===== src/rtl/uc_pkg.sv =====
// Shared definitions for the register-transfer control unit: FSM state
// encoding, opcode and register codes, and instruction field offsets.
package uc_pkg;

  typedef enum logic [2:0] {
    ST_IDLE,
    ST_LDT,
    ST_ALU,
    ST_WB,
    ST_MV,
    ST_DONE
  } state_t;

  localparam logic [1:0] OP_MOV = 2'b00;
  localparam logic [1:0] OP_ADD = 2'b01;
  localparam logic [1:0] OP_SUB = 2'b10;
  localparam logic [1:0] OP_NOP = 2'b11;

  localparam logic [1:0] REG_A  = 2'b00;
  localparam logic [1:0] REG_B  = 2'b01;
  localparam logic [1:0] REG_C  = 2'b10;
  localparam logic [1:0] REG_AC = 2'b11;

  // Instruction layout: {op, src1, src2, dst}, two bits each.
  localparam int OP_LSB   = 6;
  localparam int SRC1_LSB = 4;
  localparam int SRC2_LSB = 2;
  localparam int DST_LSB  = 0;

endpackage


===== src/rtl/uc_if.sv =====
// Instruction handshake and datapath strobe bundle between an instruction
// issuer (master) and the control unit (slave).
interface uc_if #(
  parameter int IW = 8
) ();

  logic          start;
  logic [IW-1:0] instr;
  logic          ready;
  logic          done;
  logic          Ra, Rb, Rc, Rac;
  logic          Wa, Wb, Wc, Wac;
  logic          Wt;
  logic          S, R;

  modport master (
    output start, instr,
    input  ready, done, Ra, Rb, Rc, Rac, Wa, Wb, Wc, Wac, Wt, S, R
  );

  modport slave (
    input  start, instr,
    output ready, done, Ra, Rb, Rc, Rac, Wa, Wb, Wc, Wac, Wt, S, R
  );

endinterface


===== src/rtl/uc_reg_decoder.sv =====
// Turns a 2-bit register code plus enable into one-hot A/B/C/AC selects.
module uc_reg_decoder
  import uc_pkg::*;
(
  input  logic [1:0] code,
  input  logic       en,
  output logic       a,
  output logic       b,
  output logic       c,
  output logic       ac
);

  // One-hot decode; all selects low when disabled.
  always_comb begin
    // NOTE: every output gets a default before the case so no latch is inferred.
    a  = 1'b0;
    b  = 1'b0;
    c  = 1'b0;
    ac = 1'b0;
    if (en) begin
      unique case (code)
        REG_A:   a  = 1'b1;
        REG_B:   b  = 1'b1;
        REG_C:   c  = 1'b1;
        REG_AC:  ac = 1'b1;
        default: ;
      endcase
    end
  end

endmodule


===== src/rtl/unidad_control.sv =====
// Control unit for the A/B/C/AC/T register + ALU datapath. Accepts one
// instruction per start/ready handshake and sequences bus1 read strobes,
// register write strobes and the ALU select, then pulses done.
// Optional feature: define UC_INSTR_COUNT_EN to add the 16-bit
// instr_count port counting retired instructions.
module unidad_control
  import uc_pkg::*;
#(
  parameter int IW = 8
) (
  input  logic        clk,
  input  logic        reset,
  uc_if.slave         bus
`ifdef UC_INSTR_COUNT_EN
  ,
  output logic [15:0] instr_count
`endif
);

  state_t        state;
  logic [IW-1:0] ir;
  logic          ready_q;
  logic          done_q;

  logic [1:0] ir_op, ir_src1, ir_src2, ir_dst;
  logic [1:0] in_op;

  assign ir_op   = ir[OP_LSB   +: 2];
  assign ir_src1 = ir[SRC1_LSB +: 2];
  assign ir_src2 = ir[SRC2_LSB +: 2];
  assign ir_dst  = ir[DST_LSB  +: 2];
  assign in_op   = bus.instr[OP_LSB +: 2];

  // Sequencer: state, instruction register and the registered ready/done.
  always_ff @(posedge clk or posedge reset) begin
    if (reset) begin
      state   <= ST_IDLE;
      ir      <= '0;
      ready_q <= 1'b1;
      done_q  <= 1'b0;
    end else begin
      // NOTE: sequential state uses non-blocking assignments so every register
      // samples pre-edge values; later assignments in a branch override these defaults.
      ready_q <= 1'b0;
      done_q  <= 1'b0;
      unique case (state)
        ST_IDLE: begin
          ready_q <= 1'b1;
          if (bus.start) begin
            ir      <= bus.instr;
            ready_q <= 1'b0;
            unique case (in_op)
              OP_ADD, OP_SUB: state <= ST_LDT;
              OP_MOV:         state <= ST_MV;
              default: begin
                state  <= ST_DONE;
                done_q <= 1'b1;
              end
            endcase
          end
        end
        ST_LDT: state <= ST_ALU;
        ST_ALU: state <= ST_WB;
        ST_WB: begin
          state  <= ST_DONE;
          done_q <= 1'b1;
        end
        ST_MV: begin
          state  <= ST_DONE;
          done_q <= 1'b1;
        end
        ST_DONE: begin
          state   <= ST_IDLE;
          ready_q <= 1'b1;
        end
        default: begin
          state   <= ST_IDLE;
          ready_q <= 1'b1;
        end
      endcase
    end
  end

  logic [1:0] rd_code, wr_code;
  logic       rd_en, wr_en;
  logic       wt, sel_s, sel_r;
  logic       mv_ok;

  // MOV with identical source/destination, or into AC, issues no strobes.
  assign mv_ok = (ir_src1 != ir_dst) && (ir_dst != REG_AC);

  // Strobe selection decoded only from the state register and IR.
  always_comb begin
    rd_code = ir_src1;
    rd_en   = 1'b0;
    wr_code = ir_dst;
    wr_en   = 1'b0;
    wt      = 1'b0;
    sel_s   = 1'b0;
    sel_r   = 1'b0;
    unique case (state)
      ST_LDT: begin
        rd_code = ir_src1;
        rd_en   = 1'b1;
        wt      = 1'b1;
      end
      ST_ALU: begin
        rd_code = ir_src2;
        rd_en   = 1'b1;
        wr_code = REG_AC;
        wr_en   = 1'b1;
        sel_s   = (ir_op == OP_ADD);
        sel_r   = (ir_op == OP_SUB);
      end
      ST_WB: begin
        rd_code = REG_AC;
        rd_en   = (ir_dst != REG_AC);
        wr_code = ir_dst;
        wr_en   = (ir_dst != REG_AC);
      end
      ST_MV: begin
        rd_code = ir_src1;
        rd_en   = mv_ok;
        wr_code = ir_dst;
        wr_en   = mv_ok;
      end
      default: ;
    endcase
  end

  uc_reg_decoder u_rd_dec (
    .code (rd_code),
    .en   (rd_en),
    .a    (bus.Ra),
    .b    (bus.Rb),
    .c    (bus.Rc),
    .ac   (bus.Rac)
  );

  uc_reg_decoder u_wr_dec (
    .code (wr_code),
    .en   (wr_en),
    .a    (bus.Wa),
    .b    (bus.Wb),
    .c    (bus.Wc),
    .ac   (bus.Wac)
  );

  assign bus.Wt    = wt;
  assign bus.S     = sel_s;
  assign bus.R     = sel_r;
  assign bus.ready = ready_q;
  assign bus.done  = done_q;

`ifdef UC_INSTR_COUNT_EN
  // Retired-instruction counter, wraps naturally at 16 bits.
  always_ff @(posedge clk or posedge reset) begin
    if (reset) begin
      instr_count <= 16'd0;
    end else if (done_q) begin
      instr_count <= instr_count + 16'd1;
    end
  end
`endif

endmodule

===== src/flat_wrapper.sv =====
// flat-port wrapper written by rule: the top's interface ports become plain ports
module unidad_control_flat import uc_pkg::*;
#(
  parameter int IW = 8
)
  (clk, reset, bus_start, bus_instr, bus_ready, bus_done, bus_Ra, bus_Rb, bus_Rc, bus_Rac, bus_Wa, bus_Wb, bus_Wc, bus_Wac, bus_Wt, bus_S, bus_R);
  uc_if #(.IW(IW)) bus_i ();
  input  logic clk;
  input  logic reset;
  input wire logic [$bits(bus_i.start)-1:0] bus_start;
  input wire logic [$bits(bus_i.instr)-1:0] bus_instr;
  output wire logic [$bits(bus_i.ready)-1:0] bus_ready;
  output wire logic [$bits(bus_i.done)-1:0] bus_done;
  output wire logic [$bits(bus_i.Ra)-1:0] bus_Ra;
  output wire logic [$bits(bus_i.Rb)-1:0] bus_Rb;
  output wire logic [$bits(bus_i.Rc)-1:0] bus_Rc;
  output wire logic [$bits(bus_i.Rac)-1:0] bus_Rac;
  output wire logic [$bits(bus_i.Wa)-1:0] bus_Wa;
  output wire logic [$bits(bus_i.Wb)-1:0] bus_Wb;
  output wire logic [$bits(bus_i.Wc)-1:0] bus_Wc;
  output wire logic [$bits(bus_i.Wac)-1:0] bus_Wac;
  output wire logic [$bits(bus_i.Wt)-1:0] bus_Wt;
  output wire logic [$bits(bus_i.S)-1:0] bus_S;
  output wire logic [$bits(bus_i.R)-1:0] bus_R;
  assign bus_i.start = bus_start;
  assign bus_i.instr = bus_instr;
  assign bus_ready = bus_i.ready;
  assign bus_done = bus_i.done;
  assign bus_Ra = bus_i.Ra;
  assign bus_Rb = bus_i.Rb;
  assign bus_Rc = bus_i.Rc;
  assign bus_Rac = bus_i.Rac;
  assign bus_Wa = bus_i.Wa;
  assign bus_Wb = bus_i.Wb;
  assign bus_Wc = bus_i.Wc;
  assign bus_Wac = bus_i.Wac;
  assign bus_Wt = bus_i.Wt;
  assign bus_S = bus_i.S;
  assign bus_R = bus_i.R;
  unidad_control #(.IW(IW)) u_core (.clk(clk), .reset(reset), .bus(bus_i));
endmodule

===== config.mk =====
export PLATFORM = asap7
export DESIGN_NAME = unidad_control_flat
export DESIGN_NICKNAME = d
export VERILOG_FILES = /design/src/rtl/uc_pkg.sv /design/src/rtl/uc_if.sv /design/src/rtl/uc_reg_decoder.sv /design/src/rtl/unidad_control.sv /design/src/flat_wrapper.sv
export SDC_FILE = /design/constraint.sdc
export NUM_CORES = 1
export LEC_CHECK = 0
export ABC_AREA = 1
export BUFFER_PORTS_ARGS = -buffer_cell BUFx4_ASAP7_75t_R
export CAP_MARGIN = 20
export CORE_MARGIN = 1
export CORE_UTILIZATION = 48
export CORNER = TC
export CTS_CLUSTER_SIZE = 24
export DETAILED_ROUTE_END_ITERATION = 10
export MAX_ROUTING_LAYER = M5
export PLACE_DENSITY_LB_ADDON = 0.08
export SETUP_SLACK_MARGIN = 2.0
export SYNTH_ARGS = -nofsm -noshare
export SYNTH_HDL_FRONTEND = slang
export SYNTH_SLANG_ARGS = --single-unit

===== constraint.sdc =====
# times in ps, capacitances in fF
create_clock -name clk -period 265 [get_ports clk]
set_clock_uncertainty 20 [all_clocks]
set_input_delay 53 -clock clk [delete_from_list [all_inputs] [get_ports clk]]
set_output_delay 53 -clock clk [all_outputs]
set_load 5 [all_outputs]

==> reports/results.ini, run 1 <==
[logic_synthesis]
synthTopCellsByArea=DFFASRHQNx1_ASAP7_75t_R 37%, AOI21x1_ASAP7_75t_R 13%, AND3x1_ASAP7_75t_R 6.5%, AO21x1_ASAP7_75t_R 5.8%, NAND2x1_ASAP7_75t_R 5.8%
syn_area_um2=13.50
synth_largest_area_cell=DFFASRHQNx1_ASAP7_75t_R
synth_cells=103
synth_seq_area_share=0.3650
synth_top_cell_area_share=0.3650
netlist-cell-type-count=24
postSynthAreaPerCell_um2=0.1311
yosysWarningCount=1
synth.ff_latch_count=13

[worst_setup_path]
worstSetupStartpointType=flop
required_ps=192
rr_worst_depth=8
worst-path-max-fanout=4
worst-path-buf-inv=2
regToRegSetupSlack_ps=5
critical_path_arrival_ps=254
worst_path_dominant_cell_family=flip-flops
crit_slowest_cell=DFFASRHQNx1_ASAP7_75t_R
endpoint_kind=output port
max_stage_delay_ps=76
worstPathCellList=INVx3 > NAND2x2 > AOI211x1 > NOR2x2 > AOI21x1 > BUFx6f
critical_path_class=reg2out
worstReg2RegEnd=u_core.ir[2]
crit-reg2reg-launch=u_core.state[2]

[run]
max_cap_viol_count=0

[power]
max-vdd-ir-drop_mv=16.16
power.density_nw_per_um2=28580
leakagePower_nw=18.10

[final_layout]
insertedDiodeCount=0
nets=178
post_route_cells_drive_above_1_share=0.4277
finalInstanceArea_um2=20.81
area_growth_syn_to_layout_pct=54.10
fillers=139

[floorplanning]
fp.dieH_um=7.303
die_outline_area_um2=53.33
number_of_rows_in_the_core_area=19
start_util=0.5024
io-pin-count=24
design.core.area_um2=26.87
die_width_um=7.303

[placed_design]
place_area_um2=18.84
post-place-ws_ps=-20.58
place.port_buffers=23
dp_hpwl_um=219.3
rd_place_congestion=0.5229

[clocking]
cts_max_path_buffers=2
cts_tree=done
cts.sink_count=13
tritoncts.num_buffers=3
htree_levels=1
clock_tree.root_cell=BUFx2_ASAP7_75t_R
reg_clk_slew_reported_paths_ps=25
worst_skew_pair.late_latency_ps=42

[timing]
number_of_pins_exceeding_their_max_slew_limit_in_the_final_report=0
timing.final.hold_violations=0
final.period_utilization=1.235
fmax_ghz=3.055
fin_hold_ws_ps=12.38
tightest_slew_ps=59.32
post-route-worst-setup-slack_ps=-62.29
final.min_clock_period_ps=327.3
finalSetupViolations=11
rsz0062_at_grt=yes
slew_headroom=0.8146

[route]
drt_pre_antenna_iters=2
post_drt_wl_per_cell_um=1.392
route.antenna.remaining_nets=0
initial_detailed_routing_violation_count=7
m4WireLength_um=25
viasPerCell=5.402
drt-m2-wl_um=92
num_vias=1102
detail_route.drc_violations=0
m3_length_um=155
totalWireLength_um=284

[outcome]
violations=negative setup slack
outcome=finished, violations left

[global_routing]
grt_pass1_vias=1103
grt_start_max_net_pins=13
overflow=0
grt_first_pass_wirelength_um=462
grtUsageTotal=0.09217

[min_path]
min_path_type=in2async

metrics by stage:
stage / setup TNS, ps / cells / util / power [mW]
finish: -582.5 / 204 / 0.7743 / 0.5947
global route: -686.9 / 204 / 0.7743 / 0.6166
CTS: -625.6 / 199 / 0.7493 / 0.5692
detailed placement: -169.4 / 191 / 0.7010 / 0.4982
global placement: -157.3 / 191 / 0.7010 / 0.4930
floorplan: -149.9 / 115 / - / 0.3904
worst register-to-register path, delay by kind of cell (launching register included):
kind	cells	stage delay, ps
AO/OA/AOI/OAI	1	16
AND/OR/NAND/NOR	3	53
buffers and inverters	4	94
flip-flops	1	61
cells in the final DEF, fill, tap and decap left out, drive strengths merged:
cell type / count
BUF: 55
INV: 19
AOI21: 15
DFFASRHQN: 13
TIEHI: 13
AND3: 10
AO21: 10
NAND2: 10
OAI21: 6
NOR2: 5
OR3: 4
AND2: 2
OA21: 1
NAND3: 1
NOR3: 1
AOI211: 1
flip-flops by register name, indices dropped and copies added (netlist names):
name,flops
u_core.ir,8
u_core.bus.done,1
u_core.state,3
u_core.bus.ready,1
cell type report:
class / instances / area, um2 / share of cell area
timing repair buffer: 51 / 5.672 / 0.2726
inverter: 19 / 0.9185 / 0.04415
clock buffer: 4 / 0.2916 / 0.01402
multi-input combinational: 66 / 7.319 / 0.3518
sequential: 13 / 4.928 / 0.2369
tap: 38 / 1.108 / 0.05326
tie: 13 / 0.5686 / 0.02733
cell usage after synthesis (all sizes together):
cell type,n
AND2,2
AND3,10
AO21,10
AOI21,15
AOI211,1
BUF,4
DFFASRHQN,13
INV,19
NAND2,10
NAND3,1
NOR2,5
NOR3,1
OA21,1
OAI21,6
OR3,4
TIEHI,1
kinds of logic after synthesis:
kind of cell,count (synthesis),synth area share
simple gates,33,0.2613
compound gates,33,0.2678
other cells,1,0.003240
flops,13,0.3650
buf+inv,23,0.1026
report_power, final:
| part | leakage (nW) | switching (mW) | internal [mW] |
|---|---|---|---|
| clock | 0.273 | 0.0190 | 0.0153 |
| sequential | 2.17 | 0.0184 | 0.0938 |
| combinational | 15.7 | 0.238 | 0.211 |
| total | 18.1 | 0.275 | 0.320 |
per-layer routing:
layer  up-vias  part of all wire  track usage
M1         445                 -            -
M2         576              0.32       0.1385
M3          64              0.55       0.1535
M4          17             0.088      0.01787
M5           0             0.039      0.03322
M6           0                 0            -
M7           -                 0            -
repair_timing:
item	CTS	global route
gates cloned	0	1
hold buffers	1	0
endpoints found under the hold margin	1	0
endpoints found under the setup margin	20	22
gates resized for setup	26	6
setup buffers	3	4
pin swaps	12	5
how the worst max path moves through the flow:
stage	cells after the start	slack, ps	from	end
global placement	6	-20	u_core.state[1]	bus_Wa
finish	6	-62	u_core.state[1]	bus_Rb
global route	6	-72	u_core.state[1]	bus_Rb
detailed placement	6	-21	u_core.state[1]	bus_Rac
floorplan	5	-22	u_core.state[1]	bus_Wa
CTS	6	-65	u_core.state[1]	bus_Rb
No activity file was read; power rests on OpenSTA's default activity.
==> run 2: changes to the inputs <==
- BUFFER_PORTS_ARGS: -buffer_cell BUFx4_ASAP7_75t_R -> -buffer_cell BUFx3_ASAP7_75t_R
- CORE_UTILIZATION: 48 -> 30
==> reports/results.ini, run 2 (synthesis gave the netlist of run 1 again) <==
[outcome]
outcome=finished, violations left
violations=negative setup slack

[worst_setup_path]
critical_path_arrival_ps=255  ; about the same
timing.critical_path.depth=6  ; unchanged
max_stage_delay_ps=76  ; about the same
worst_path_dominant_cell_family=buffers and inverters
rr_worst_depth=7  ; -1
crit-reg2reg-launch=u_core.state[1]
crit_slowest_cell=DFFASRHQNx1_ASAP7_75t_R
critical_path_class=reg2out
required_ps=192  ; about the same
crit_start=u_core.state[1]
worstSetupStartpointType=flop
worst-path-buf-inv=3  ; +1
worst-path-max-fanout=4  ; unchanged
endpoint_kind=output port
worstPathCellList=INVx3 > NAND2x2 > AOI211x1 > INVx1 > AOI21x1 > BUFx3

[floorplanning]
io-pin-count=24  ; unchanged
fp.dieH_um=8.708  ; +19%
number_of_rows_in_the_core_area=24  ; +5
die_outline_area_um2=75.83  ; +42%
design.core.area_um2=43.04  ; +60%
start_util=0.3137  ; -0.1888
die_width_um=8.708  ; +19%

[clocking]
cts.sink_count=13  ; unchanged
reg_clk_slew_reported_paths_ps=28  ; +4 ps
tritoncts.num_buffers=3  ; unchanged
htree_levels=1  ; unchanged
worst_skew_pair.late_latency_ps=43  ; +2 ps
clock_tree.root_cell=BUFx2_ASAP7_75t_R
cts_max_path_buffers=2  ; unchanged
cts_hold_buffers=0  ; -1
cts_tree=done

[timing]
finalSetupViolations=11  ; unchanged
number_of_pins_exceeding_their_max_slew_limit_in_the_final_report=0  ; unchanged
rsz0062_at_grt=yes
setup_total_negative_slack_ps=-595.1  ; -12.58 ps
post-route-worst-setup-slack_ps=-63.01  ; -0.7143 ps
final.period_utilization=1.238  ; +0.002695
timing.final.hold_violations=0  ; unchanged
fmax_ghz=3.049  ; -0.22%
final.min_clock_period_ps=328.0  ; +0.7143 ps
slew_headroom=0.7636  ; -0.05102
tightest_slew_ps=75.65  ; +16.33 ps

[route]
num_vias=1012  ; -8.2%
initial_detailed_routing_violation_count=10  ; +3
viasPerCell=4.937  ; -8.6%
drt_pre_antenna_iters=3  ; +1
post_drt_wl_per_cell_um=1.317  ; -5.4%
detail_route.drc_violations=0  ; unchanged
totalWireLength_um=270  ; -4.9%
route.antenna.remaining_nets=0  ; unchanged

[final_layout]
insertedDiodeCount=0  ; unchanged
post_route_cells_drive_above_1_share=0.3885  ; -0.03918
largest-register=u_core.ir
largest_reg_flops=8  ; unchanged
layoutNonFillerInstCount=205  ; +0.49%
nets=169  ; -5.1%
area_growth_syn_to_layout_pct=44.60
finalCoreUtilization=0.4536  ; -0.3207
mostFrequentLayoutCells=37 x BUFx3_ASAP7_75t_R, 16 x INVx1_ASAP7_75t_R, 15 x AOI21x1_ASAP7_75t_R
most_frequent_standard_cell_in_the_layout_excluding_fill_and_tap_cells=BUFx3_ASAP7_75t_R
largestRegisters=u_core.ir: 8 flops, u_core.state: 3 flops
area_of_the_multi_input_gates_um2=7.319  ; unchanged
fillers=237  ; +71%
seq_area_um2=4.928  ; unchanged

[run]
max_cap_viol_count=0  ; unchanged

[power]
leakagePower_nw=14.84  ; -18%
power.density_nw_per_um2=28320  ; -0.94%
max-vdd-ir-drop_mv=3.866  ; -76%

[global_routing]
grtUsageTotal=0.06425  ; -0.02792
overflow=0  ; unchanged
grt_start_max_net_pins=14  ; +1
grt_first_pass_wirelength_um=467  ; +1.1%
grt_pass1_vias=1019  ; -7.6%

[placed_design]
post-place-cells=199  ; +4.2%
place.port_buffers=23  ; unchanged
dp_hpwl_um=225  ; +2.6%
rd_place_congestion=0.5307  ; +1.5%
post-place-ws_ps=-17.52  ; +3.059 ps

[min_path]
min_path_type=in2async

==> run 2: cell types whose count changed in the layout (fill, tap and decap cells not counted), moves of 2 or more <==
cell                previous run  this run
BUFx3_ASAP7_75t_R             20        37
BUFx6f_ASAP7_75t_R            18         5
BUFx4_ASAP7_75t_R             12         0
BUFx2_ASAP7_75t_R              5         3
INVx2_ASAP7_75t_R              2         0
==> run 2: report_power, final <==
part	switching [mW]	internal (mW)	total (mW)
registers	0.0166	0.0937	0.110
clock network	0.0209	0.0274	0.0483
logic	0.226	0.168	0.394
total	0.264	0.289	0.553
==> run 2: path summary, 6_finish.rpt <==
check	to	slack, ps
min	u_core.bus.done	4
min in group clk	u_core.ir[4]	16
max in group asynchronous	u_core.bus.ready	187
min reg2reg	u_core.ir[6]	54
max reg2reg	u_core.ir[1]	14
max	bus_Wa	-63
==> run 2: stage by stage <==
| stage | hold WS [ps] | area, um2 | total power [mW] |
|---|---|---|---|
| 2_1_floorplan | 39.21 | 14.08 | 0.3904 |
| 3_3_place_gp | 55.14 | 18.62 | 0.4886 |
| 3_5_place_dp | 55.54 | 18.62 | 0.4915 |
| 4_1_cts | 3.789 | 19.32 | 0.5520 |
| 5_1_grt | 4.423 | 19.52 | 0.5762 |
| 6_report | 3.560 | 19.52 | 0.5528 |
==> run 2: area by class of cell <==
class                      instances  area share
multi-input combinational         66      0.3749
timing repair buffer              42      0.2031
clock buffer                       4     0.02166
inverter                          19     0.04705
tie                               13     0.02913
tap                               48     0.07170
sequential                        13      0.2524
==> run 2: timing repair <==
action,4_1_cts,5_1_grt
hold endpoints to repair,0,0
endpoints found under the setup margin,16,16
setup buffers,1,1
resized for setup,4,3
pin swaps,9,1
==> run 2: layer usage <==
| metal | vias up | GRT usage | wire length [um] |
|---|---|---|---|
| M1 | 427 | - | - |
| M2 | 527 | 0.1062 | 109 |
| M3 | 40 | 0.09370 | 128 |
| M4 | 18 | 0.01567 | 17 |
| M5 | 0 | 0.02602 | 15 |
| M6 | 0 | - | 0 |
| M7 | - | - | 0 |
==> run 2: worst register-to-register path, delay by kind of cell, from the launching register on <==
kind / cells / stage delay, ps
AOI/OAI and AO/OA: 1 / 16
buffers and inverters: 3 / 72
DFF: 1 / 74
and+or+nand+nor: 3 / 52
==> run 3: changes to the inputs <==
- SYNTH_HIERARCHICAL: not set -> 1
- SYNTH_MINIMUM_KEEP_SIZE: not set -> 0
==> reports/results.ini, run 3 <==
[outcome]
violations=negative setup slack
outcome=finished, violations left

[route]
drt_pre_antenna_iters=3  ; unchanged
initial_detailed_routing_violation_count=5  ; -5
viasPerCell=4.578  ; -7.3%
topRoutingLayerUsed=M5
route.antenna.remaining_nets=0  ; unchanged
post_drt_wl_per_cell_um=1.218  ; -7.5%
m3_length_um=127  ; -0.78%
m4WireLength_um=14  ; -18%
detail_route.drc_violations=0  ; unchanged
num_vias=966  ; -4.5%
totalWireLength_um=257  ; -4.8%
drt-m2-wl_um=106  ; -2.8%

[worst_setup_path]
critical_path_class=reg2out
worstPathCellList=INVx2 > AND3x4 > NOR2x2 > NAND2x1 > INVx2 > NOR3x2 > BUFx6f
worst-path-buf-inv=3  ; unchanged
critical_path_arrival_ps=274  ; +19 ps
required_ps=192  ; about the same
worstSetupStartpointType=flop
crit-reg2reg-launch=u_core/state[2]
worst_path_dominant_cell_family=simple AND/OR/NAND/NOR gates
crit_slowest_cell=DFFASRHQNx1_ASAP7_75t_R
worst-path-max-fanout=4  ; unchanged
worstReg2RegEnd=u_core/ir[3]
endpoint_kind=output port
critical_path.most_common_cell=INVx2_ASAP7_75t_R
rr_worst_depth=7  ; unchanged
regToRegSetupSlack_ps=5  ; -9 ps
max_stage_delay_ps=81  ; +6 ps

[timing]
tightest_slew_ps=55.56  ; -20.09 ps
number_of_pins_exceeding_their_max_slew_limit_in_the_final_report=0  ; unchanged
slew_headroom=0.8264  ; +0.06278
final.period_utilization=1.309  ; +0.07114
final.min_clock_period_ps=346.9  ; +18.85 ps
finalSetupViolations=11  ; unchanged
rsz0062_at_grt=yes
fmax_ghz=2.883  ; -5.4%
timing.final.hold_violations=0  ; unchanged
post-route-worst-setup-slack_ps=-81.86  ; -18.85 ps

[floorplanning]
design.core.area_um2=40.24  ; -6.5%
start_util=0.3203  ; +0.006610
io-pin-count=24  ; unchanged
die_outline_area_um2=73.17  ; -3.5%
die_width_um=8.554  ; -1.8%
fp.dieH_um=8.554  ; -1.8%
number_of_rows_in_the_core_area=23  ; -4.2%

[final_layout]
area_of_the_multi_input_gates_um2=7.917  ; +8.2%
largestRegisters=u_core/ir: 8 flops, u_core/state: 3 flops
largest_reg_flops=8  ; unchanged
post_route_cells_drive_above_1_share=0.5576  ; +0.1690
fillers=256  ; +8.0%
seq_area_um2=4.928  ; unchanged
layoutNonFillerInstCount=211  ; +2.9%
area_growth_syn_to_layout_pct=67.30
insertedDiodeCount=0  ; unchanged
finalCoreUtilization=0.5359  ; +0.08228
nets=177  ; +4.7%
largest-register=u_core/ir
most_frequent_standard_cell_in_the_layout_excluding_fill_and_tap_cells=BUFx3_ASAP7_75t_R
mostFrequentLayoutCells=39 x BUFx3_ASAP7_75t_R, 15 x BUFx6f_ASAP7_75t_R, 15 x NOR2x1_ASAP7_75t_R

[logic_synthesis]
synth_seq_area_share=0.3824  ; +0.01734
synth-main-ff-cell=DFFASRHQNx1_ASAP7_75t_R
async_flop_share=1.000  ; unchanged
synth_top_cell_area_share=0.3824  ; +0.01734
postSynthAreaPerCell_um2=0.1329  ; +1.4%
syn_area_um2=12.89  ; -4.5%
synth.ff_latch_count=13  ; unchanged
synth_cells=97  ; -5.8%
synth_largest_area_cell=DFFASRHQNx1_ASAP7_75t_R
synthTopCellsByArea=DFFASRHQNx1_ASAP7_75t_R 38%, NOR2x1_ASAP7_75t_R 14%, NOR3x1_ASAP7_75t_R 6.2%, INVx1_ASAP7_75t_R 4.8%, NAND2x1_ASAP7_75t_R 4.8%
synth_common_cells=21 x NOR2x1_ASAP7_75t_R, 14 x INVx1_ASAP7_75t_R, 13 x DFFASRHQNx1_ASAP7_75t_R
netlist-cell-type-count=20  ; -17%
yosysMostFrequentCell=NOR2x1_ASAP7_75t_R
yosysWarningCount=35  ; +34

[clocking]
clock_tree.root_cell=BUFx2_ASAP7_75t_R
cts_hold_buffers=0  ; unchanged
cts.sink_count=13  ; unchanged
worst_skew_pair.late_latency_ps=43  ; about the same
reg_clk_slew_reported_paths_ps=26  ; -2 ps
htree_levels=1  ; unchanged
tritoncts.num_buffers=3  ; unchanged
cts_max_path_buffers=2  ; unchanged
cts_tree=done

[placed_design]
dp_hpwl_um=198.4  ; -12%
rd_place_congestion=0.5235  ; -1.4%
post-place-cells=194  ; -2.5%
place.port_buffers=23  ; unchanged

[power]
power.density_nw_per_um2=29510  ; +4.2%
max-vdd-ir-drop_mv=6.928  ; +79%
leakagePower_nw=18.72  ; +26%

[run]
max_cap_viol_count=0  ; unchanged

[global_routing]
overflow=0  ; unchanged
grt_pass1_vias=962  ; -5.6%
grt_start_max_net_pins=18  ; +4
grt_first_pass_wirelength_um=425  ; -9.0%
grtUsageTotal=0.05765  ; -0.006594

[min_path]
min_path_type=in2async

[run 3: changes by cell type in the layout (fill, tap and decap cells not counted), sizes merged, moves of 2 or more]
cell	previous run	this run
AOI22	0	2
OAI21	6	3
XNOR2	0	2
AND3	10	3
AND2	2	6
OR3	4	1
NOR2	5	21
NOR3	1	5
BUF	46	58
AOI21	15	4
AO21	10	3
[run 3: metrics by stage]
step	hold WS [ps]	total power [mW]	setup WS [ps]	instance area, um2	setup TNS [ps]
floorplan	37.25	0.4066	-41.68	14.13	-325.8
global placement	54.71	0.5084	-36.57	18.76	-261.1
detailed placement	55.17	0.5125	-40.31	18.76	-276.8
CTS	5.261	0.5790	-83.59	19.83	-777.3
global route	4.570	0.6628	-93.89	21.56	-895.6
finish	4.241	0.6363	-81.86	21.56	-758.7
[run 3: worst max path at each step]
stage	from	endpoint	slack (ps)	cells past startpoint
2_1_floorplan	u_core/state[1]	bus_Rc	-42	6
3_3_place_gp	u_core/state[0]	bus_Ra	-37	7
3_5_place_dp	u_core/state[0]	bus_Ra	-40	7
4_1_cts	u_core/state[1]	bus_Wb	-84	8
5_1_grt	u_core/state[0]	bus_Rc	-94	7
6_report	u_core/state[0]	bus_Rc	-82	7
[run 3: cells by family (layout without fill, tap and decap cells)]
family / Yosys count / after routing / synth area share
AOI/OAI and AO/OA: 13 / 13 / 0.1176
xor gates and xnor gates: 2 / 2 / 0.02489
and+or+nand+nor: 48 / 48 / 0.3744
DFF: 13 / 13 / 0.3824
buffers and inverters: 20 / 76 / 0.09729
other: 1 / 13 / 0.003394
[run 3: layer usage]
metal | GRT usage | vias to the layer above
M7 | - | -
M6 | - | 0
M5 | 0.01890 | 0
M4 | 0.01534 | 13
M3 | 0.07997 | 33
M2 | 0.1029 | 503
M1 | - | 417
[run 3: timing repair]
action / CTS / global route
setup buffers: 3 / 8
pin swaps: 6 / 11
resized for setup: 12 / 23
gates cloned: 0 / 2
setup endpoints to repair: 11 / 17
hold endpoints to repair: 0 / 0
[run 3: power by group]
group,internal (mW),switching [mW]
clock,0.0153,0.0196
combinational,0.236,0.245
sequential,0.0977,0.0232
total,0.349,0.287
[run 3: worst reg2reg max path, stage delays in order (launching register included)]
cell                     delay, ps
DFFASRHQNx1_ASAP7_75t_R         72
BUFx3_ASAP7_75t_R               29
BUFx6f_ASAP7_75t_R              19
INVx3_ASAP7_75t_R                7
OR3x1_ASAP7_75t_R               38
BUFx3_ASAP7_75t_R               30
AND2x4_ASAP7_75t_R              20
NOR2x1_ASAP7_75t_R               9
[run 3: area by class of cell]
class / instances / share of cell area
inverters: 18 / 0.04260
flip-flops and latches: 13 / 0.2285
multi-input cells: 63 / 0.3671
well taps: 46 / 0.06220
repair buffers: 54 / 0.2596
tie cells: 13 / 0.02637
clock buffers: 4 / 0.01352
